==> src/rtl/alu_mul_sequencer_if.sv <==
// Bundle of the multiplier's start/result handshake and its ALU request bus.
// Handshake rules:
//   start_i/ready_o : a start is accepted on a rising edge where start_i=1 and
//                     ready_o=1; start_i while ready_o=0 is dropped, not queued.
//   alu_req_o/alu_gnt_i : one ALU operation completes on a rising edge where
//                     alu_req_o=1 and alu_gnt_i=1; while alu_req_o=1 and
//                     alu_gnt_i=0 the requester holds alu_a_o/alu_b_o/alu_shift_o
//                     stable; alu_gnt_i with alu_req_o=0 has no effect.
interface alu_mul_sequencer_if #(
  parameter int XLEN = 64
);
  logic            start_i;
  logic [XLEN-1:0] op_a_i;
  logic [XLEN-1:0] op_b_i;
  logic            ready_o;
  logic            done_o;
  logic [XLEN-1:0] product_o;
  logic            alu_req_o;
  logic            alu_gnt_i;
  logic [XLEN-1:0] alu_a_o;
  logic [XLEN-1:0] alu_b_o;
  logic [3:0]      alu_op_o;
  logic            alu_shift_o;
  logic [XLEN-1:0] alu_result_i;

  // The sequencer: consumes start/operands, masters the shared ALU.
  modport master (
    input  start_i, op_a_i, op_b_i, alu_gnt_i, alu_result_i,
    output ready_o, done_o, product_o, alu_req_o, alu_a_o, alu_b_o,
           alu_op_o, alu_shift_o
  );

  // The environment: issues starts, arbitrates and executes ALU operations.
  modport slave (
    output start_i, op_a_i, op_b_i, alu_gnt_i, alu_result_i,
    input  ready_o, done_o, product_o, alu_req_o, alu_a_o, alu_b_o,
           alu_op_o, alu_shift_o
  );
endinterface

==> src/rtl/alu_mul_sequencer.sv <==
// Shift-add multiplier that borrows the shared execute-stage ALU for every
// accumulate (ADD) and multiplicand doubling (ADD-with-shift). Returns the low
// XLEN bits of the product (valid for signed and unsigned RISC-V MUL).
// Optional feature macro: MUL_EARLY_EXIT_EN -- stop iterating as soon as the
// remaining multiplier bits are all zero; without it every multiply takes
// exactly XLEN iterations.
module alu_mul_sequencer #(
  parameter int XLEN  = 64,
  parameter int CNT_W = 6
) (
  input  logic                clk,
  input  logic                rst_n,
  alu_mul_sequencer_if.master bus,
  output logic [2:0]          o_dbg_state
);

  typedef enum logic [2:0] {
    S_IDLE  = 3'd0,
    S_CHECK = 3'd1,
    S_ADD   = 3'd2,
    S_SHIFT = 3'd3,
    S_DONE  = 3'd4
  } state_t;

  state_t           r_state;
  state_t           w_state_nxt;
  logic [XLEN-1:0]  r_acc;
  logic [XLEN-1:0]  r_m;
  logic [XLEN-1:0]  r_q;
  logic [XLEN-1:0]  r_product;
  logic [CNT_W-1:0] r_count;

  logic             w_q_zero;
  logic             w_q_next_zero;
  logic             w_last_iter;
  logic             w_alu_req;
  logic             w_alu_shift;
  logic [XLEN-1:0]  w_alu_a;
  logic [XLEN-1:0]  w_alu_b;

`ifdef MUL_EARLY_EXIT_EN
  // Remaining multiplier bits exhausted: no further partial products.
  assign w_q_zero      = (r_q == '0);
  assign w_q_next_zero = (r_q[XLEN-1:1] == '0);
`else
  assign w_q_zero      = 1'b0;
  assign w_q_next_zero = 1'b0;
`endif

  // The shift being granted now completes the final iteration.
  assign w_last_iter = (r_count == CNT_W'(XLEN - 1));

  // Next-state decode and ALU request/operand selection.
  always_comb begin
    w_state_nxt = r_state;
    w_alu_req   = 1'b0;
    w_alu_a     = '0;
    w_alu_b     = '0;
    w_alu_shift = 1'b0;
    unique case (r_state)
      S_IDLE: begin
        if (bus.start_i) w_state_nxt = S_CHECK;
      end
      S_CHECK: begin
        if (w_q_zero)    w_state_nxt = S_DONE;
        else if (r_q[0]) w_state_nxt = S_ADD;
        else             w_state_nxt = S_SHIFT;
      end
      S_ADD: begin
        w_alu_req = 1'b1;
        w_alu_a   = r_acc;
        w_alu_b   = r_m;
        if (bus.alu_gnt_i) w_state_nxt = S_SHIFT;
      end
      S_SHIFT: begin
        w_alu_req   = 1'b1;
        w_alu_a     = r_m;
        w_alu_b     = XLEN'(1);
        w_alu_shift = 1'b1;
        if (bus.alu_gnt_i) begin
          if (w_last_iter || w_q_next_zero) w_state_nxt = S_DONE;
          else                              w_state_nxt = S_CHECK;
        end
      end
      S_DONE: begin
        w_state_nxt = S_IDLE;
      end
      default: begin
        w_state_nxt = S_IDLE;
      end
    endcase
  end

  // State register plus datapath updates on accepted start and granted ALU ops.
  always_ff @(posedge clk or negedge rst_n) begin
    if (!rst_n) begin
      r_state   <= S_IDLE;
      r_acc     <= '0;
      r_m       <= '0;
      r_q       <= '0;
      r_count   <= '0;
      r_product <= '0;
    end else begin
      r_state <= w_state_nxt;
      unique case (r_state)
        S_IDLE: begin
          if (bus.start_i) begin
            r_m     <= bus.op_a_i;
            r_q     <= bus.op_b_i;
            r_acc   <= '0;
            r_count <= '0;
          end
        end
        S_ADD: begin
          if (bus.alu_gnt_i) r_acc <= bus.alu_result_i;
        end
        S_SHIFT: begin
          if (bus.alu_gnt_i) begin
            r_m     <= bus.alu_result_i;
            r_q     <= r_q >> 1;
            r_count <= r_count + CNT_W'(1);
          end
        end
        default: begin
        end
      endcase
      // Result becomes visible in the same cycle done_o is raised.
      if ((w_state_nxt == S_DONE) && (r_state != S_DONE)) r_product <= r_acc;
    end
  end

  assign bus.ready_o     = (r_state == S_IDLE);
  assign bus.done_o      = (r_state == S_DONE);
  assign bus.product_o   = r_product;
  assign bus.alu_req_o   = w_alu_req;
  assign bus.alu_a_o     = w_alu_a;
  assign bus.alu_b_o     = w_alu_b;
  assign bus.alu_op_o    = 4'b0010;
  assign bus.alu_shift_o = w_alu_shift;
  assign o_dbg_state     = r_state;

endmodule

==> src/flat_wrapper.sv <==
// flat-port wrapper written by rule: the top's interface ports become plain ports
module alu_mul_sequencer_flat 
#(
  parameter int XLEN  = 64,
  parameter int CNT_W = 6
)
  (clk, rst_n, o_dbg_state, bus_start_i, bus_op_a_i, bus_op_b_i, bus_alu_gnt_i, bus_alu_result_i, bus_ready_o, bus_done_o, bus_product_o, bus_alu_req_o, bus_alu_a_o, bus_alu_b_o, bus_alu_op_o, bus_alu_shift_o);
  alu_mul_sequencer_if #(.XLEN(XLEN)) bus_i ();
  input  logic clk;
  input  logic rst_n;
  output logic [2:0] o_dbg_state;
  input wire logic [$bits(bus_i.start_i)-1:0] bus_start_i;
  input wire logic [$bits(bus_i.op_a_i)-1:0] bus_op_a_i;
  input wire logic [$bits(bus_i.op_b_i)-1:0] bus_op_b_i;
  input wire logic [$bits(bus_i.alu_gnt_i)-1:0] bus_alu_gnt_i;
  input wire logic [$bits(bus_i.alu_result_i)-1:0] bus_alu_result_i;
  output wire logic [$bits(bus_i.ready_o)-1:0] bus_ready_o;
  output wire logic [$bits(bus_i.done_o)-1:0] bus_done_o;
  output wire logic [$bits(bus_i.product_o)-1:0] bus_product_o;
  output wire logic [$bits(bus_i.alu_req_o)-1:0] bus_alu_req_o;
  output wire logic [$bits(bus_i.alu_a_o)-1:0] bus_alu_a_o;
  output wire logic [$bits(bus_i.alu_b_o)-1:0] bus_alu_b_o;
  output wire logic [$bits(bus_i.alu_op_o)-1:0] bus_alu_op_o;
  output wire logic [$bits(bus_i.alu_shift_o)-1:0] bus_alu_shift_o;
  assign bus_i.start_i = bus_start_i;
  assign bus_i.op_a_i = bus_op_a_i;
  assign bus_i.op_b_i = bus_op_b_i;
  assign bus_i.alu_gnt_i = bus_alu_gnt_i;
  assign bus_i.alu_result_i = bus_alu_result_i;
  assign bus_ready_o = bus_i.ready_o;
  assign bus_done_o = bus_i.done_o;
  assign bus_product_o = bus_i.product_o;
  assign bus_alu_req_o = bus_i.alu_req_o;
  assign bus_alu_a_o = bus_i.alu_a_o;
  assign bus_alu_b_o = bus_i.alu_b_o;
  assign bus_alu_op_o = bus_i.alu_op_o;
  assign bus_alu_shift_o = bus_i.alu_shift_o;
  alu_mul_sequencer #(.XLEN(XLEN), .CNT_W(CNT_W)) u_core (.clk(clk), .rst_n(rst_n), .bus(bus_i), .o_dbg_state(o_dbg_state));
endmodule
==> config.mk <==
export PLATFORM = asap7
export DESIGN_NAME = alu_mul_sequencer_flat
export DESIGN_NICKNAME = d
export VERILOG_FILES = /design/src/rtl/alu_mul_sequencer_if.sv /design/src/rtl/alu_mul_sequencer.sv /design/src/flat_wrapper.sv
export SDC_FILE = /design/constraint.sdc
export NUM_CORES = 1
export LEC_CHECK = 0
export ABC_AREA = 1
export BUFFER_PORTS_ARGS = -buffer_cell BUFx3_ASAP7_75t_R
export CORE_MARGIN = 1.5
export CORE_UTILIZATION = 57
export CORNER = WC
export CTS_CLUSTER_SIZE = 24
export DETAILED_ROUTE_END_ITERATION = 7
export GPL_ROUTABILITY_DRIVEN = 0
export PLACE_DENSITY = 0.86
export SYNTH_ARGS = -nofsm -noshare
export SYNTH_HDL_FRONTEND = slang
export SYNTH_SLANG_ARGS = --single-unit
==> constraint.sdc <==
# times in ps, capacitances in fF
create_clock -name clk -period 480 [get_ports clk]
set_clock_uncertainty 10 [all_clocks]
set_input_delay 72 -clock clk [delete_from_list [all_inputs] [get_ports clk]]
set_output_delay 72 -clock clk [all_outputs]
set_load 0.5 [all_outputs]
[Word-level counts from Yosys, hierarchy flattened]
Cells that the tools add are included.
Word-level totals
  register bits: 265
  bits of input ports: 196
  logic and storage cells: 45
Cells by class
  add/sub/neg operators: 1
  equal/unequal tests: 10
  muxes and demuxes: 21
  reduce and logical (&&, ||, !) cells: 7
Operators by type and width (number)
  one-hot mux 64 bit (2 select lines): 5
  two-way mux 64 bit: 5
  two-way mux 3 bit: 4
  two-way mux 6 bit: 2
  one-hot mux 3 bit (4 select lines): 1
  one-hot mux 6 bit (2 select lines): 1
  adder 6 x 1 -> 6 bit, second input constant: 1
  equality test 3 x 2 -> 1 bit, second input constant: 2
  equality test 3 bit, second input constant: 2
  equality test 6 bit, second input constant: 1
  inequality test 2 bit, second input constant: 3
  AND reduction 3 bit: 2
  nonzero test 2 bit: 2
  equality test 3 x 1 -> 1 bit, second input constant: 1
  logical NOT 3 bit: 1
  two-way mux 1 bit: 3
  inequality test 3 bit, second input constant: 1
  OR reduction 2 bit: 1
  logical AND 1 bit: 1

[Logic depth before layout (Yosys ltp)]
Gate-level depths: netlist (run 1).
  word-level depth: 6
  mapped depth: 9

[Least setup slack after synthesis (run 1)]
OpenSTA, ideal clock, no wires.
  kind: register to output
  from: register u_core.r_state[0], in the netlist u_core.o_dbg_state[0]
  to: output port bus_alu_a_o[54]
  data arrival time: 354.2 ps
  required time: 398.0 ps
  setup slack: 43.8 ps
  stages on the path, launching flop included: 8
  cell sequence: DFFASRHQNx1 > BUFx2 > INVx3 > NAND3x1 > INVx1 > BUFx2 > BUFx3 > AO22x1
On the way
  cells in the longest elaborated chain, start to end: 2
Ends and longest elaborated chain
  from (decl): line alu_mul_sequencer.sv:25  | state_t r_state;
  from (signal assigned): line alu_mul_sequencer.sv:104  | r_state <= w_state_nxt;
  equality test 3 x 2 -> 1 bit: line alu_mul_sequencer.sv:60  | unique case (r_state)
  one-hot mux 64 bit (2 select lines) *: line alu_mul_sequencer.sv:60
  to (decl): line flat_wrapper.sv:21  | output wire logic [$bits(bus_i.alu_a_o)-1:0] bus_alu_a_o;
Mark *: on every way between the ends. The rest lies on a longest branch, timed or not.

[Worst setup path in the final report (run 1)]
  from: register u_core.r_state[1], in the netlist u_core.o_dbg_state[1]
  to: output port bus_alu_b_o[58]
On the way
  cells in the longest elaborated chain, start to end: 2
Ends and longest elaborated chain
  equality test 3 x 2 -> 1 bit: line alu_mul_sequencer.sv:60
  one-hot mux 64 bit (2 select lines) *: line alu_mul_sequencer.sv:60
  to (decl): line flat_wrapper.sv:22  | output wire logic [$bits(bus_i.alu_b_o)-1:0] bus_alu_b_o;
Marked as above.

==> run metrics, run 1 <==
outcome finished with violations; failing checks setup timing; Netlist cell types 28; Synth area leaders DFFASRHQNx1, OAI21x1, NAND3x1; Starting Density 57.9%; most frequent cells in the layout BUFx2, BUFx3, OAI21x1; ANT cells 0; largest net degree at the start of global routing 70; TritonCTS clock tree done; fmax 1770 MHz; count of final max-slew check failures 0; H-tree Lvls 2; synthesized flop and latch total 265; max_cap viols 0; Placed Instance Area 301 um2; CTS sink cnt 265; WHS 4.86 ps; first-iteration detailed-routing DRC count 432; final setup fails 331; post-route setup slack -85.8 ps; first-pass GRT wire length 11800 um; crit-path max FO 24; crit path launch type register; hold path startpoint bus_op_a_i[53]; FF-to-FF path depth 12; Pre-Repair DR Iteration Count 4; DR DRC count 0; Reg2Reg Setup Slack -49 ps; endpoint type of the worst setup path primary output; final instance area 362 um2; fin nets 3218; Layout area overhead 43.3%; non-filler cells, final 3197; PwrDens 8910 nW/um2; most common cell after layout, fill and taps aside BUFx2; Avg Cell Area, Syn 0.133 um2; Overflow after GRT 0; Hold Vio Cnt, Final 0; ys flop type DFFASRHQNx1; core area 437 um2; RSZ-0062 raised after global routing true; clk root buf BUFx4; WL final 8460 um; DR vias/cell 7.31; vias in the first global route 20900; site row count 77; fraction of layout cells with a size suffix above 1 41.3%; RR Startpoint u_core.o_dbg_state[0]; Least-Margin Pin Slew 191 ps; clk buf depth 3; final worst path period share 118%; Worst IR Drop VDD 4.67 mV; top cell type's share of synthesized area 39.7%; die height 24.1 um; LEAKAGE 4400 nW; TritonCTS buffer count 35; Boundary Pins 399; Skew-Pair Late Insertion Delay 143 ps; chip width 24.1 um; Clk pin slew, worst setup/hold paths 22 ps; WP data arrival 484 ps; Async SR Flop Fraction 100%; post-synthesis cell area 253 um2; worst hold path cell count 5; Antenna Violating Nets Remaining 0; Final min period 566 ps; Die ar. 579 um2; Crit Path Class register to primary output; Cells after Synth 1903; IO Port Bufs 394; Vias 23400; dpl cells 2637; Hold Path End u_core.r_m[53]; CP required 398 ps; half-perimeter wire length after placement 4800 um; register area share after synthesis 39.7%; worst hold path type input pin to register; routed len/inst 2.65 um; worst reg2reg path endpoint u_core.r_m[36]; Slew HR 40.2%; top cell type by total area after synthesis DFFASRHQNx1; gr usage total 15.9%; synth warn 1
[power breakdown]
group	leakage (nW)	total, mW	internal, mW	switching, mW
registers	542	0.708	0.621	0.0869
logic	3700	2.06	0.947	1.11
clock network	162	0.459	0.269	0.189
total	4400	3.23	1.84	1.39
[what timing repair did]
action                     CTS  global route
gates cloned                25            22
hold buffers               355            37
setup endpoints to repair  165           330
hold endpoints to repair   264            32
pin swaps                   36            35
setup buffers               28            41
[layer usage]
layer | vias up | global-route usage, % | wire [um]
M2 | 12200 | 32.9 | 2210
M3 | 2606 | 33.6 | 4320
M5 | 12 | 5.59 | 483
M7 | - | 0.0672 | 8
M6 | 4 | 0.282 | 18
M4 | 460 | 5.55 | 1420
M1 | 8060 | - | -
[per-stage QoR]
stage / setup slack, ps / TNS [ps] / utilization [%] / power, mW
after floorplan: 43.8 / 0 / - / 1.95
after global placement: 2.52 / 0 / 68.9 / 2.28
after detailed placement: -4.47 / -19.3 / 68.9 / 2.30
after CTS: -86.2 / -10211 / 79.6 / 3.00
after global routing: -106 / -20411 / 83.0 / 3.31
final: -85.8 / -16689 / 83.0 / 3.23
[cell type report]
type	instances	area, um2
Timing Repair inverter	2	0.292
Sequential cell	265	100
Tap cell	154	4.49
Inverter	269	12.0
Fill cell	1594	74.3
Multi-Input combinational cell	1200	130
Tie cell	269	11.8
Timing Repair Buffer	980	94.5
Clock buffer	58	8.85
[Yosys cell counts (2+ instances only)]
library cell,count
AND2x2,130
BUFx2,141
DFFASRHQNx1,265
OAI21x1,327
NOR2x1,197
AND4x1,3
BUFx3,25
INVx1,265
INVx3,2
AO22x1,64
AOI21x1,4
AO21x1,3
NAND2x1,132
NAND3x1,136
AND3x1,196
[critical path, cell delays in order (launching register included)]
cell and delay (ps):
DFFASRHQNx1 108, BUFx3 46, NOR2x2 34, BUFx12f 42, BUFx12f 35, AND3x1 42
BUFx3 27
[worst max path at each step]
stage                          start                     to  slack (ps)
6_report       u_core.o_dbg_state[1]        bus_alu_b_o[58]         -86
5_1_grt        u_core.o_dbg_state[1]        bus_alu_b_o[61]        -106
3_5_place_dp   u_core.o_dbg_state[2]        bus_alu_b_o[42]          -4
2_1_floorplan  u_core.o_dbg_state[0]        bus_alu_a_o[54]          44
4_1_cts        u_core.o_dbg_state[2]         bus_alu_b_o[0]         -86
3_3_place_gp   u_core.o_dbg_state[2]  u_core.o_dbg_state[0]           3
[state kept, by name (all words and copies together) (netlist names)]
| signal | flops |
|---|---|
| u_core.o_dbg_state | 3 |
| u_core.r_m | 64 |
| u_core.r_count | 6 |
| u_core.r_q | 64 |
| u_core.bus.product_o | 64 |
| u_core.r_acc | 64 |
[cell families after synthesis]
family	Yosys count	synth area share, %
flops	265	39.7
compound gates	399	18.7
buf+inv	437	9.73
xor+xnor	1	0.0634
simple gates	799	31.7
other cells	2	0.0346
(Power assumes the default switching activity.)
==> run 2: changes to the inputs <==
--- a/config.mk
+++ b/config.mk
@@ -5,15 +5,14 @@
 export SDC_FILE = /design/constraint.sdc
 export NUM_CORES = 1
 export LEC_CHECK = 0
-export ABC_AREA = 1
 export BUFFER_PORTS_ARGS = -buffer_cell BUFx3_ASAP7_75t_R
 export CORE_MARGIN = 1.5
-export CORE_UTILIZATION = 57
+export CORE_UTILIZATION = 55
 export CORNER = WC
 export CTS_CLUSTER_SIZE = 24
 export DETAILED_ROUTE_END_ITERATION = 7
 export GPL_ROUTABILITY_DRIVEN = 0
-export PLACE_DENSITY = 0.86
+export PLACE_DENSITY = 0.85
 export SYNTH_ARGS = -nofsm -noshare
 export SYNTH_HDL_FRONTEND = slang
 export SYNTH_SLANG_ARGS = --single-unit
==> run metrics, run 2 <==
outcome finished with violations; failing checks setup timing; PwrDens 10800 nW/um2 (+22%); non-filler cells, final 2611 (-18%); core area 381 um2 (-13%); worst reg2reg path endpoint u_core.r_q[13]; max incr delay on CP 97 ps (-11 ps); WL final 7300 um (-14%); Synth area leaders DFFASRHQNx1, NAND2x1, OA211x2; IO Port Bufs 394 (unchanged); clk root buf BUFx4; delay-heaviest family, CP buffers and inverters; Antenna Violating Nets Remaining 0 (unchanged); Overflow after GRT 0 (unchanged); worst hold path type input pin to register; gr usage total 14.2% (-1.7 points); max_cap viols 0 (unchanged); FF-to-FF path depth 12 (unchanged); Placed Instance Area 255 um2 (-15%); top cell type's share of synthesized area 47.3% (+7.6 points); Final min period 567 ps (+1.56 ps); crit-path max FO 7 (-71%); DR DRC count 0 (unchanged); TritonCTS buffer count 34 (-2.9%); largest net degree at the start of global routing 63 (-10%); grt M2 use 32.2% (-0.67 points); top-count cell post-synth DFFASRHQNx1; Worst IR Drop VDD 4.37 mV (-6.3%); Worst Path Buf+Inv 9 (+5); worst-path cell chain BUFx3, BUFx3, BUFx6f, OR3x2, INVx4, BUFx6f, AOI21x1, BUFx3, BUFx6f, BUFx6f, BUFx12f, AOI21x1; dpl cells 2221 (-16%); clk buf depth 3 (unchanged); CTS sink cnt 265 (unchanged); Hold Vio Cnt, Final 0 (unchanged); half-perimeter wire length after placement 4250 um (-12%); RR Startpoint u_core.o_dbg_state[1]; worst hold path cell count 5 (unchanged); grt peak-use layer M2; Reg2Reg Setup Slack -87 ps (-38 ps); Boundary Pins 399 (unchanged); Cells after Synth 1548 (-19%); Skew-Pair Late Insertion Delay 140 ps (-3 ps); Least-Margin Pin Slew 195 ps (+3.63 ps); CP required 569 ps (+171 ps); synthesized flop and latch total 265 (unchanged); count of final max-slew check failures 0 (unchanged); Crit-path slowest cell DFFASRHQNx1; Async SR Flop Fraction 100% (unchanged); critical path depth in cells 12 (+6); fin nets 2641 (-18%); Layout area overhead 44.1%; dpl ws 1.60 ps (+6.06 ps); WP data arrival 656 ps (+172 ps); site row count 72 (-6.5%); WHS 7.54 ps (+2.68 ps); final worst path period share 118% (+0.32 points); final setup fails 393 (+19%); fmax 1760 MHz (-0.27%); Hold Path End u_core.r_q[47]; Avg Cell Area, Syn 0.137 um2 (+3.2%); most frequent cells in the layout BUFx3, TIEHIx1, DFFASRHQNx1; Crit Path Class register to register; Pre-Repair DR Iteration Count 4 (unchanged); vias in the first global route 16700 (-20%); top cell type by total area after synthesis DFFASRHQNx1; register area share after synthesis 47.3% (+7.6 points); Netlist cell types 30 (+7.1%); endpoint type of the worst setup path register; crit path launch type register; die height 22.6 um (-5.9%); final instance area 306 um2 (-16%); cell mode on critical path BUFx6f; first-pass GRT wire length 9280 um (-22%); fraction of layout cells with a size suffix above 1 51.1% (+9.8 points); Starting Density 55.7% (-2.2 points); ANT cells 0 (unchanged); M3 Track Usage GR 28.3% (-5.2 points); TritonCTS clock tree done; top cells by count, synth DFFASRHQNx1, NAND2x1, BUFx2, INVx1, OA21x2; chip width 22.6 um (-5.9%); RSZ-0062 raised after global routing true; first-iteration detailed-routing DRC count 565 (+31%); M4 usage 4.98% (-0.58 points); Vias 19800 (-15%); post-synthesis cell area 212 um2 (-16%); ys flop type DFFASRHQNx1; LEAKAGE 3740 nW (-15%); Die ar. 513 um2 (-11%); DR vias/cell 7.58 (+3.6%); Slew HR 39.1% (-1.1 points); Post-Route Utilization 80.2% (-2.7 points); synth warn 1 (unchanged); Clk pin slew, worst setup/hold paths 24 ps (+2 ps); hold path startpoint bus_op_b_i[47]; post-route setup slack -87.4 ps (-1.56 ps); H-tree Lvls 2 (unchanged); most common cell after layout, fill and taps aside BUFx3; routed len/inst 2.79 um (+5.6%)
-- run 2: cell type report --
cell class              count  area (um2)
repair buffers            793        80.7
fillers                  1457        75.3
clock buffers              57        8.14
tie cells                 269        11.8
well taps                 144        4.20
flip-flops and latches    265         100
multi-input cells         938        93.9
inverters                 144        6.55
clock inverters             1       0.102
-- run 2: kinds of logic after synthesis --
group                  after synthesis  synth area share, %
flip-flops                         265                 47.3
other                                2               0.0412
buffers and inverters              344                 10.3
AO/OA/AOI/OAI                      461                 22.6
AND/OR/NAND/NOR                    476                 19.7
-- run 2: worst max-delay path by stage --
stage / start / slack (ps) / end
after CTS: u_core.o_dbg_state[2] / -73 / bus_alu_b_o[9]
after floorplan: u_core.r_count[0] / 33 / u_core.bus.product_o[0]
after detailed placement: u_core.o_dbg_state[0] / 2 / bus_alu_b_o[37]
after global routing: u_core.o_dbg_state[2] / -101 / bus_alu_a_o[54]
after global placement: u_core.o_dbg_state[0] / 17 / bus_alu_b_o[34]
final: u_core.o_dbg_state[1] / -87 / u_core.r_q[13]
-- run 2: through the flow --
stage	power (mW)	setup TNS, ps
after detailed placement	2.33	0
final	3.32	-21147
after CTS	2.90	-11676
after global placement	2.30	0
after global routing	3.40	-25768
after floorplan	2.01	0
-- run 2: timing repair --
action | in CTS | in global routing
setup endpoints to repair | 131 | 394
pin swaps | 5 | 14
hold buffers | 194 | 13
cloned | 9 | 51
hold endpoints to repair | 250 | 13
setup buffers | 27 | 40
-- run 2: power breakdown --
group          total [mW]  switching (mW)  internal [mW]
Sequential          0.919           0.175          0.743
Clock               0.430           0.185          0.244
Combinational        1.97           0.865           1.10
Total                3.32            1.23           2.09
-- run 2: worst register-to-register path: cells and delay by family (launching register included) --
| family | cells | stage delay (ps) |
|---|---|---|
| AOI/OAI and AO/OA | 2 | 68 |
| buffers and inverters | 9 | 290 |
| DFF | 1 | 97 |
| and+or+nand+nor | 1 | 62 |
-- run 2: routing by layer --
layer	wire [um]	part of all wire, %
M7	3	0.041
M6	3	0.041
M5	391	5.4
M4	1310	18
M3	3570	49
M2	2020	28
